===== src/rtl/rr_arbiter_pkg.sv =====
// rtl/rr_arbiter_pkg.sv - shared constants and state type for rr_arbiter
package rr_arbiter_pkg;

  localparam int DEFAULT_INPUT = 8;
  localparam int DEFAULT_WIDTH = 32;

  // Output slot occupancy: EMPTY has no beat held, FULL holds one beat.
  typedef enum logic {
    EMPTY = 1'b0,
    FULL  = 1'b1
  } state_e;

endpackage


===== src/rtl/rr_priority_pick.sv =====
// rtl/rr_priority_pick.sv - combinational round-robin search from ptr+1 with wrap
module rr_priority_pick import rr_arbiter_pkg::*; #(
  parameter int INPUT     = DEFAULT_INPUT,
  parameter int SEL_WIDTH = $clog2(INPUT)
) (
  input  logic [INPUT-1:0]     req,
  input  logic [SEL_WIDTH-1:0] ptr,
  input  logic                 valid,
  output logic [INPUT-1:0]     grant,
  output logic [SEL_WIDTH-1:0] idx
);

  // Scan ptr+1, ptr+2, ... wrapping at INPUT; the last candidate is ptr itself,
  // so a lone requester that was just served still wins.
  always_comb begin
    int                   pos;
    logic [SEL_WIDTH-1:0] pos_s;
    logic                 found;
    grant = '0;
    idx   = '0;
    found = 1'b0;
    pos   = 0;
    pos_s = '0;
    for (int k = 1; k <= INPUT; k++) begin
      pos   = (int'(ptr) + k) % INPUT;
      pos_s = SEL_WIDTH'(pos);
      if (valid && !found && req[pos_s]) begin
        found        = 1'b1;
        grant[pos_s] = 1'b1;
        idx          = pos_s;
      end
    end
  end

endmodule


===== src/rtl/rr_arbiter.sv =====
// rtl/rr_arbiter.sv - round-robin N:1 arbiter with one-beat output register; optional grant hold under RR_ARBITER_LOCK_EN
module rr_arbiter import rr_arbiter_pkg::*; #(
  parameter int INPUT     = DEFAULT_INPUT,
  parameter int WIDTH     = DEFAULT_WIDTH,
  parameter int SEL_WIDTH = $clog2(INPUT)
) (
  input  logic                 clk,
  input  logic                 rst_n,
  input  logic [INPUT-1:0]     req,
  input  logic [WIDTH-1:0]     in [0:INPUT-1],
  output logic [INPUT-1:0]     in_ready,
  output logic                 out_valid,
  input  logic                 out_ready,
  output logic [WIDTH-1:0]     out,
  output logic [SEL_WIDTH-1:0] out_sel
`ifdef RR_ARBITER_LOCK_EN
  ,
  input  logic [INPUT-1:0]     lock
`endif
);

  state_e               state_q, state_d;
  logic [SEL_WIDTH-1:0] ptr_q, ptr_d;
  logic [SEL_WIDTH-1:0] sel_q, sel_d;
  logic [WIDTH-1:0]     out_q, out_d;

  logic                 slot_free;
  logic                 pick_valid;
  logic [INPUT-1:0]     grant_rr;
  logic [SEL_WIDTH-1:0] idx_rr;
  logic [INPUT-1:0]     grant;
  logic [SEL_WIDTH-1:0] idx;
  logic                 xfer_in;
  logic                 xfer_out;

  assign out_valid  = (state_q == FULL);
  assign xfer_out   = out_valid & out_ready;
  // Slot can take a new beat if empty or being drained this cycle; reset blocks all grants.
  assign slot_free  = (state_q == EMPTY) | out_ready;
  assign pick_valid = slot_free & rst_n;

  rr_priority_pick #(
    .INPUT     (INPUT),
    .SEL_WIDTH (SEL_WIDTH)
  ) u_pick (
    .req   (req),
    .ptr   (ptr_q),
    .valid (pick_valid),
    .grant (grant_rr),
    .idx   (idx_rr)
  );

`ifdef RR_ARBITER_LOCK_EN
  logic                 lock_q, lock_d;
  logic [SEL_WIDTH-1:0] lock_idx_q, lock_idx_d;
  logic                 hold_active;

  // The hold survives only while its owner keeps requesting.
  assign hold_active = lock_q & req[lock_idx_q];

  // Held owner bypasses the rotation; otherwise use the round-robin pick.
  always_comb begin
    grant = grant_rr;
    idx   = idx_rr;
    if (hold_active) begin
      grant             = '0;
      grant[lock_idx_q] = pick_valid;
      idx               = lock_idx_q;
    end
  end

  // Each accepted beat re-arms or releases the hold from its owner's lock bit.
  always_comb begin
    lock_d     = lock_q;
    lock_idx_d = lock_idx_q;
    if (lock_q && !req[lock_idx_q]) begin
      lock_d = 1'b0;
    end
    if (xfer_in) begin
      lock_d     = lock[idx];
      lock_idx_d = idx;
    end
  end

  // Hold registers; reset drops any hold.
  always_ff @(posedge clk) begin
    if (!rst_n) begin
      lock_q     <= 1'b0;
      lock_idx_q <= '0;
    end else begin
      lock_q     <= lock_d;
      lock_idx_q <= lock_idx_d;
    end
  end
`else
  // Without hold support every free cycle is arbitrated by rotation.
  always_comb begin
    grant = grant_rr;
    idx   = idx_rr;
  end
`endif

  assign in_ready = grant;
  assign xfer_in  = |(req & grant);

  // Next-state: load on accept (wins over drain), empty on drain alone, else hold.
  always_comb begin
    state_d = state_q;
    ptr_d   = ptr_q;
    sel_d   = sel_q;
    out_d   = out_q;
    if (xfer_in) begin
      state_d = FULL;
      ptr_d   = idx;
      sel_d   = idx;
      out_d   = in[idx];
    end else if (xfer_out) begin
      state_d = EMPTY;
    end
  end

  // State, pointer and output registers; ptr resets to the last index so 0 wins first.
  always_ff @(posedge clk) begin
    if (!rst_n) begin
      state_q <= EMPTY;
      ptr_q   <= SEL_WIDTH'(INPUT - 1);
      sel_q   <= '0;
      out_q   <= '0;
    end else begin
      state_q <= state_d;
      ptr_q   <= ptr_d;
      sel_q   <= sel_d;
      out_q   <= out_d;
    end
  end

  assign out     = out_q;
  assign out_sel = sel_q;

endmodule


===== config.mk =====
export PLATFORM = asap7
export DESIGN_NAME = rr_arbiter
export DESIGN_NICKNAME = d
export VERILOG_FILES = /design/src/rtl/rr_arbiter_pkg.sv /design/src/rtl/rr_priority_pick.sv /design/src/rtl/rr_arbiter.sv
export SDC_FILE = /design/constraint.sdc
export NUM_CORES = 1
export LEC_CHECK = 0
export BUFFER_PORTS_ARGS = -buffer_cell BUFx2_ASAP7_75t_R
export CAP_MARGIN = 0
export CORE_ASPECT_RATIO = 1.4
export CORE_MARGIN = 2.5
export CORE_UTILIZATION = 45
export CORNER = WC
export DETAILED_ROUTE_END_ITERATION = 16
export HOLD_SLACK_MARGIN = 5.0
export PLACE_DENSITY = 0.8
export REMOVE_ABC_BUFFERS = 1
export SLEW_MARGIN = 15
export SYNTH_ARGS = -nofsm -noshare
export SYNTH_HDL_FRONTEND = slang
export SYNTH_HIERARCHICAL = 1
export SYNTH_MINIMUM_KEEP_SIZE = 0
export SYNTH_SLANG_ARGS = --single-unit

===== constraint.sdc =====
# times in ps, capacitances in fF
create_clock -name clk -period 710 [get_ports clk]
set_input_delay 71 -clock clk [delete_from_list [all_inputs] [get_ports clk]]
set_output_delay 71 -clock clk [all_outputs]
set_load 2 [all_outputs]

==> impl_metrics.yaml, run 1 <==
outcome:
  status: "complete, but fails checks"
  violations: "setup timing"
clock_tree:
  cts_tree: "built"
  clock-root-buffer: "BUFx4"
  cts_num_sinks: 39
  cts.path.max_buffers: 2
  htree_num_levels: 2
  clk_pin_slew_worst_paths_ps: 35
  clk_latency_ps: 81
  cts_buffers: 5
  postCtsHoldBufs: 0
floorplanning:
  start_util: 0.464
  die_w_um: 16.7
  ios: 311
  num_rows: 59
  die_area_um2: 356
  core-area_um2: 185
  die_h_um: 21.3
timing:
  grt_setup_unrepaired: "yes"
  tns_ps: -3852
  maxSlewHeadroom: 0.365
  fin_worst_skew_ps: 2.97
  finalCriticalPeriod_ps: 808
  finalSetupViolCount: 47
  worst_slack_ps: -98.2
  fmax_mhz: 1240
  report.final.hold_viol_count: 0
  fin_crit_sh: 1.14
  slew_viol_final: 0
  worstMarginPinSlew_ps: 203
detailed_routing:
  wl_per_cell_um: 2.70
  num_vias: 9589
  drt_iter0_drc: 288
  drt-vias-per-instance: 7.35
  ant_nets: 0
  dr.pass1.iters: 4
  drc: 0
  wl_um: 3520
worst_setup_path:
  cp.required_ps: 766
  crit_start: "ptr_q[0]$_SDFFE_PN1P_"
  arrival_ps: 864
  r2r-start: "ptr_q[0]$_SDFFE_PN1P_"
  critPathKind: "reg2reg"
  endpoint_kind: "register"
  crit_slowest_cell: "DFFHQNx1"
  critPathLaunchType: "register"
  crit_fanout: 25
  slowest_delay_ps: 89
  cpMostUsedCell: "BUFx12f"
  path_cells: "INVx2 > BUFx12f > NAND2x1 > OA211x2 > OR4x1 > AND3x4 > AND3x4 > BUFx6f > AND3x2 > OR4x1 > OA21x2 > BUFx12f > INVx6 > BUFx12f > AO21x1 > AOI221x1 > AOI221x1"
min_path:
  hold_class: "in2reg"
  worst_hold_startpoint: "rst_n"
cells_and_area:
  drive_gt1_frac: 0.575
  final_cells: 1305
  layout_commonest_cell: "BUFx2"
  syn_to_final_growth_pct: 43.0
  layout_common_cells: "390 x BUFx2, 113 x INVx1, 97 x AND2x2, 81 x AO21x1, 81 x OA211x2"
  diodes: 0
  stdcell_area_um2: 123
  nets: 1453
synthesis:
  synth_ff_type: "DFFHQNx1"
  synth-seq-cells: 39
  post_synth.cell_area_avg_um2: 0.109
  synth_top_area_frac: 0.147
  synthTopCellsByArea: "AOI221x1 15%, DFFHQNx1 13%, OA211x2 11%"
  yosys_warnings: 33
  syn_inst: 790
  ys_async_sr_fraction: 0
  synth_top_cell_by_area: "AOI221x1"
  synth_area_um2: 85.8
  synth_seq_area_share: 0.133
  yosysUniqueCellTypes: 40
placement:
  post_dp_cell_area_um2: 115
  dpl.cell_count: 1274
  gp_congestion: 0.635
  numPortBuffers: 310
  pre_cts_slack_ps: -104
  dp_hpwl_um: 2880
job:
  cap_violations: 0
grt:
  gr-max-usage-layer: "M3"
  grt.overflow.total: 0
  grt_pass1_wl_um: 4970
  gr-usage-m4: 0.0988
  track_usage: 0.112
  m2_usage: 0.181
  grt_util_m3: 0.207
  grt_start_max_net_pins: 40
  grt_pass1_vias: 8838
synth_stat cells, types with 3 or more instances:
cell / n
AOI21x1: 3
OR3x1: 47
DFFHQNx1: 39
OR2x2: 5
OA211x2: 81
BUFx2: 44
AND2x2: 98
BUFx3: 6
AO32x1: 8
OR4x1: 4
AOI22x1: 4
BUFx12f: 7
AOI221x1: 62
NAND2x1: 74
AO22x1: 7
AOI211x1: 3
BUFx4f: 3
OA21x2: 12
AO21x1: 81
INVx1: 119
AO221x1: 11
NOR2x1: 12
BUFx8: 3
AND4x1: 10
OAI21x1: 8
BUFx6f: 5
AND3x1: 18
cells by family (layout without fill, tap and decap cells):
family / after synthesis / in the layout / synth area share
AOI/OAI and AO/OA: 284 / 284 / 0.430
xor gates and xnor gates: 2 / 2 / 0.00374
buffers and inverters: 189 / 585 / 0.146
DFF: 39 / 39 / 0.133
and+or+nand+nor: 276 / 277 / 0.288
worst max-delay path, delay by kind of cell (launching register included):
kind / cells / cell delay, ps
flops: 1 / 89
simple gates: 6 / 263
buf+inv: 6 / 199
compound gates: 5 / 215
final timing paths:
| check | endpoint | cells after the start | slack (ps) |
|---|---|---|---|
| setup / recovery | out[2]$_SDFFE_PN0P_ | 17 | -98 |
| hold / removal | ptr_q[1]$_SDFFE_PN1P_ | 3 | 43 |
| setup reg to reg | out[2]$_SDFFE_PN0P_ | 17 | -98 |
| hold reg to reg | out_sel[2]$_SDFFE_PN0P_ | 1 | 87 |
flip-flops by register name (all words and copies together), names as in the netlist:
register	count
out	32
out_sel	3
ptr_q	3
out_valid	1
cell type report:
type | instances | area, µm²
fillers | 974 | 62.3
clock buffers | 7 | 0.831
well taps | 118 | 3.44
multi-input cells | 563 | 62.4
clock inverters | 1 | 0.0729
flip-flops and latches | 39 | 11.4
repair buffers | 457 | 39.2
inverters | 120 | 5.41
repair_timing:
action | CTS | global route
pin swaps | 26 | 15
setup endpoints to repair | 47 | 47
cloned | 8 | 4
setup buffers | 12 | 2
gates resized for setup | 72 | 26
layer usage:
metal	up-vias	wire length, µm
M1	3628	-
M2	4865	949
M3	909	1520
M4	185	693
M5	2	355
M6	0	5
M7	-	0
metrics by stage:
| step | hold WS, ps | util |
|---|---|---|
| final | 42.9 | 0.663 |
| after global routing | 39.9 | 0.663 |
| after CTS | 38.5 | 0.655 |
| after detailed placement | 85.5 | 0.624 |
| after global placement | 86.9 | 0.624 |
| after floorplan | 61.9 | - |
Power of run 1 is not shown: default switching activity piles up to over one toggle a cycle in this logic, so the estimate is an artifact.
==> inputs of run 2 (changes only) <==
- CORE_UTILIZATION: 45 -> 50
- PLACE_DENSITY: 0.8 -> 0.84
- clock period: 710 -> 875 ps (I/O delays scaled with it)
==> run 2 against run 1 <==
The run now ends clean. Worst hold slack worse by 12 ps. Via count down 8.0%. Setup slack better by 120 ps. Final cell count down 9.3%. Critical endpoint unchanged. Register-to-register slack better by 120 ps. Core utilization down 0.95 points. Maximum frequency down 5.8%.
==> impl_metrics.yaml, run 2 (synthesis results as in run 1) <==
detailed_routing:
  num_vias: 8822
  drc: 0
  wl_per_cell_um: 2.76
  ant_nets: 0
  wl_um: 3260
  drt-vias-per-instance: 7.46
  drt_iter0_drc: 355
  dr.pass1.iters: 4
floorplanning:
  ios: 311
  die_area_um2: 329
  core-area_um2: 167
  die_h_um: 20.5
  die_w_um: 16.1
  start_util: 0.515
  num_rows: 56
worst_setup_path:
  path_delay_family: "simple AND/OR/NAND/NOR gates"
  crit_fanout: 61
  path_cells: "INVx1 > INVx1 > BUFx2 > AND2x2 > AO22x1 > OR2x2 > AND5x1 > AND2x2 > OR5x1 > OA21x2 > BUFx6f > NAND2x1 > OA211x2 > OR3x1 > AOI221x1"
  critPathKind: "reg2reg"
  arrival_ps: 915
  r2r_cells: 15
  r2r-start: "ptr_q[1]$_SDFFE_PN1P_"
  cp.required_ps: 932
  critPathLaunchType: "register"
  crit_slowest_cell: "DFFHQNx1"
  endpoint_kind: "register"
  rrSetupSlack_ps: 17
  critical_path_buf_inv_count: 4
  reg2reg_to: "out[2]$_SDFFE_PN0P_"
  slowest_delay_ps: 85
cells_and_area:
  seqCellArea_um2: 11.4
  drive_gt1_frac: 0.522
  nets: 1337
  layout_common_cells: "327 x BUFx2, 115 x INVx1, 98 x AND2x2, 81 x AO21x1, 81 x OA211x2"
  syn_to_final_growth_pct: 26.9
  multi_input_area_um2: 61.9
  diodes: 0
  layout_commonest_cell: "BUFx2"
  fill_cells: 894
  largest_reg_flops: 32
timing:
  slew_viol_final: 0
  finalCriticalPeriod_ps: 858
  fin_worst_skew_ps: 7.15
  maxSlewHeadroom: 0.234
  worst_slack_ps: 17.0
  grt_setup_unrepaired: "yes"
  finalSetupViolCount: 0
  fin_crit_sh: 0.981
  report.final.hold_viol_count: 0
  worstMarginPinSlew_ps: 245
  fmax_mhz: 1170
clock_tree:
  clock-root-buffer: "BUFx4"
  htree_num_levels: 2
  clk_latency_ps: 84
  cts_buffers: 5
  cts_num_sinks: 39
  clk_pin_slew_worst_paths_ps: 41
  cts.path.max_buffers: 2
  cts_tree: "built"
grt:
  track_usage: 0.113
  grt_pass1_wl_um: 4600
  grt_start_max_net_pins: 62
  grt_pass1_vias: 8084
  grt.overflow.total: 0
placement:
  gp_congestion: 0.616
  numPortBuffers: 310
  dp_hpwl_um: 2780
  pre_cts_slack_ps: 23.1
min_path:
  whs_path_depth: 2
  hold_class: "in2reg"
  min_to: "ptr_q[1]$_SDFFE_PN1P_"
  worst_hold_startpoint: "rst_n"
outcome:
  status: "finished, final reports clean"
job:
  cap_violations: 0
## run 2: cell types whose count changed in the layout (fill, tap and decap cells not counted), moves of 13 or more
cell / before / now
BUFx12f: 18 / 0
BUFx2: 390 / 327
BUFx3: 21 / 4
BUFx6f: 22 / 9
## run 2: worst max path at each step
stage | depth (start not counted) | end | from | slack (ps)
floorplan | 13 | out[0]$_SDFFE_PN0P_ | ptr_q[0]$_SDFFE_PN1P_ | -837
global placement | 14 | out[14]$_SDFFE_PN0P_ | ptr_q[0]$_SDFFE_PN1P_ | 36
detailed placement | 15 | out[2]$_SDFFE_PN0P_ | ptr_q[0]$_SDFFE_PN1P_ | 23
CTS | 15 | out[2]$_SDFFE_PN0P_ | ptr_q[0]$_SDFFE_PN1P_ | 17
global route | 15 | out[4]$_SDFFE_PN0P_ | ptr_q[1]$_SDFFE_PN1P_ | -4
finish | 15 | out[2]$_SDFFE_PN0P_ | ptr_q[1]$_SDFFE_PN1P_ | 17
## run 2: layer usage
metal,vias up,routed length [µm],track usage
M7,-,7,0.00191
M4,190,658,0.103
M1,3394,-,-
M2,4438,848,0.176
M3,796,1390,0.208
M5,2,360,0.0745
M6,2,0,0
## run 2: timing repair
item	in CTS	in global routing
setup endpoints to repair	0	36
hold buffers	0	0
setup buffers	0	0
gates resized for setup	0	5
## run 2: stage by stage
step / TNS (ps) / hold WS, ps / utilization / area (µm²) / instances
floorplan: -30247 / 78.4 / - / 78.5 / 721
global placement: 0 / 86.7 / 0.646 / 108 / 1175
detailed placement: 0 / 86.4 / 0.646 / 108 / 1175
CTS: 0 / 28.6 / 0.653 / 109 / 1183
global route: -12.1 / 29.1 / 0.654 / 109 / 1183
finish: 0 / 31.0 / 0.654 / 109 / 1183
## run 2: area by class of cell
| class | instances | share of cell area |
|---|---|---|
| clock buffers | 7 | 0.00977 |
| clock inverters | 1 | 0.000937 |
| inverters | 120 | 0.0493 |
| multi-input cells | 562 | 0.568 |
| flip-flops and latches | 39 | 0.104 |
| well taps | 112 | 0.0300 |
| repair buffers | 342 | 0.237 |
Power of run 2 is left out for the same reason.
==> inputs of run 3 (changes only) <==
--- a/config.mk
+++ b/config.mk
@@ -14,4 +14,5 @@
 export DETAILED_ROUTE_END_ITERATION = 16
 export HOLD_SLACK_MARGIN = 5.0
+export MAX_ROUTING_LAYER = M5
 export PLACE_DENSITY = 0.84
 export REMOVE_ABC_BUFFERS = 1
==> constraint.sdc (replaced) <==
# times in ps, capacitances in fF
create_clock -name clk -period 1000 [get_ports clk]
set_input_delay 50 -clock clk [delete_from_list [all_inputs] [get_ports clk]]
set_output_delay 50 -clock clk [all_outputs]
set_load 2 [all_outputs]
==> run 3 against run 2 <==
First-iteration DRC count is 11% higher. Largest cell class unchanged. Non-clock buffer count down 13. Cell area shrank 1.8%. Highest routed layer is now M5. Sequential share of layout area is 0.19 points higher. Critical path depth shrank 1. Global-route usage grew 3.1 points. Setup slack better by 34 ps. Clock-buffer cell count did not move. Maximum frequency decreased by 9.6%. Die area did not move.
==> impl_metrics.yaml, run 3 (synthesis results as in run 1) <==
outcome:
  status: "finished, final reports clean"
cells_and_area:
  drive_gt1_frac: 0.515
  layout_commonest_cell: "BUFx2"
  nets: 1324
  diodes: 0
  largest_reg_flops: 32
  seqCellArea_um2: 11.4
  multi_input_area_um2: 61.9
  fill_cells: 914
  layout_common_cells: "323 x BUFx2, 116 x INVx1, 98 x AND2x2, 81 x AO21x1, 81 x OA211x2"
  final_util: 0.642
  syn_to_final_growth_pct: 24.6
clock_tree:
  clk_latency_ps: 82
  clk_pin_slew_worst_paths_ps: 35
  clock-root-buffer: "BUFx4"
  ctsResizeCount: 0
  cts_buffers: 5
  cts_num_sinks: 39
  postCtsSetupRepairBufs: 0
  postCtsHoldBufs: 2
  htree_num_levels: 2
  cts_tree: "built"
  cts.path.max_buffers: 2
detailed_routing:
  num_vias: 8577
  dr.pass1.iters: 4
  top_layer_used: "M5"
  wl_m2_um: 818
  ant_nets: 0
  drc: 0
  wl_m3_um: 1420
  wl_m4_um: 692
  drt-vias-per-instance: 7.34
  drt_iter0_drc: 393
  wl_per_cell_um: 2.75
  wl_um: 3210
grt:
  grt.overflow.total: 0
  grt_start_max_net_pins: 91
  grt_pass1_wl_um: 4560
  grt_pass1_vias: 7927
  track_usage: 0.144
job:
  cap_violations: 0
worst_setup_path:
  critPathKind: "reg2reg"
  crit_start: "ptr_q[0]$_SDFFE_PN1P_"
  cp.required_ps: 1054
  arrival_ps: 1003
  crit_fanout: 90
  endpoint: "out[0]$_SDFFE_PN0P_"
  reg2reg_to: "out[0]$_SDFFE_PN0P_"
  critPathLaunchType: "register"
  endpoint_kind: "register"
  r2r_cells: 14
  rrSetupSlack_ps: 51
  r2r-start: "ptr_q[0]$_SDFFE_PN1P_"
timing:
  finalCriticalPeriod_ps: 949
  maxSlewHeadroom: 0.201
  fin_worst_skew_ps: 4.47
  fmax_mhz: 1050
  slew_viol_final: 0
  grt_setup_unrepaired: "no"
  tns_ps: 0
  hold_ws_ps: 20.3
  worst_slack_ps: 50.8
  finalSetupViolCount: 0
  worstMarginPinSlew_ps: 256
  report.final.hold_viol_count: 0
  fin_crit_sh: 0.949
placement:
  pre_cts_slack_ps: 94.4
  dp_hpwl_um: 2720
  numPortBuffers: 310
  gp_congestion: 0.667
min_path:
  hold_class: "in2reg"
floorplanning:
  start_util: 0.515
  die_area_um2: 329
  num_rows: 56
  core-area_um2: 167
  ios: 311
  die_h_um: 20.5
  die_w_um: 16.1
==> run 3: changes by cell type in the layout (fill, tap and decap cells not counted), moves of 2 or more <==
cell | previous run | this run
BUFx3 | 4 | 2
BUFx2 | 327 | 323
BUFx8 | 2 | 0
BUFx6f | 9 | 3
==> run 3: area by class of cell <==
cell class | instances | area share
Timing Repair Buffer | 329 | 0.227
Inverter | 120 | 0.0498
Tap cell | 112 | 0.0305
Sequential cell | 39 | 0.106
Multi-Input combinational cell | 562 | 0.579
Clock buffer | 7 | 0.00777
==> run 3: worst min-delay path by stage <==
stage | endpoint | cells after the start | from | slack [ps]
2_1_floorplan | ptr_q[0]$_SDFFE_PN1P_ | 1 | rst_n | 41
3_3_place_gp | out_sel[1]$_SDFFE_PN0P_ | 1 | out_sel[1]$_SDFFE_PN0P_ | 86
3_5_place_dp | out_sel[2]$_SDFFE_PN0P_ | 1 | out_sel[2]$_SDFFE_PN0P_ | 86
4_1_cts | ptr_q[2]$_SDFFE_PN1P_ | 3 | rst_n | 16
5_1_grt | ptr_q[0]$_SDFFE_PN1P_ | 3 | rst_n | 18
6_report | ptr_q[2]$_SDFFE_PN1P_ | 3 | rst_n | 20
==> run 3: metrics by stage <==
step	area [µm²]	instances
after detailed placement	106	1160
after CTS	107	1169
after floorplan	78.5	721
after global placement	106	1160
final	107	1169
after global routing	107	1169
==> run 3: routing by layer <==
metal  global-route usage  vias to the layer above
M7                      -                        -
M6                      -                        0
M5                 0.0543                        0
M4                  0.110                      178
M3                  0.216                      794
M2                  0.170                     4238
M1                      -                     3367
==> run 3: critical path, stage by stage, from the launching register on <==
cell and delay, ps:
DFFHQNx1 90, INVx2 65, BUFx2 85, OA211x2 64, OR3x1 45, AND2x2 47, AND3x2 74, AND2x2 62
OR5x1 44, OA21x2 52, BUFx6f 77, NAND2x1 28, OA211x2 59, OR3x1 52, AOI221x1 25
Power of run 3 is left out for the same reason.
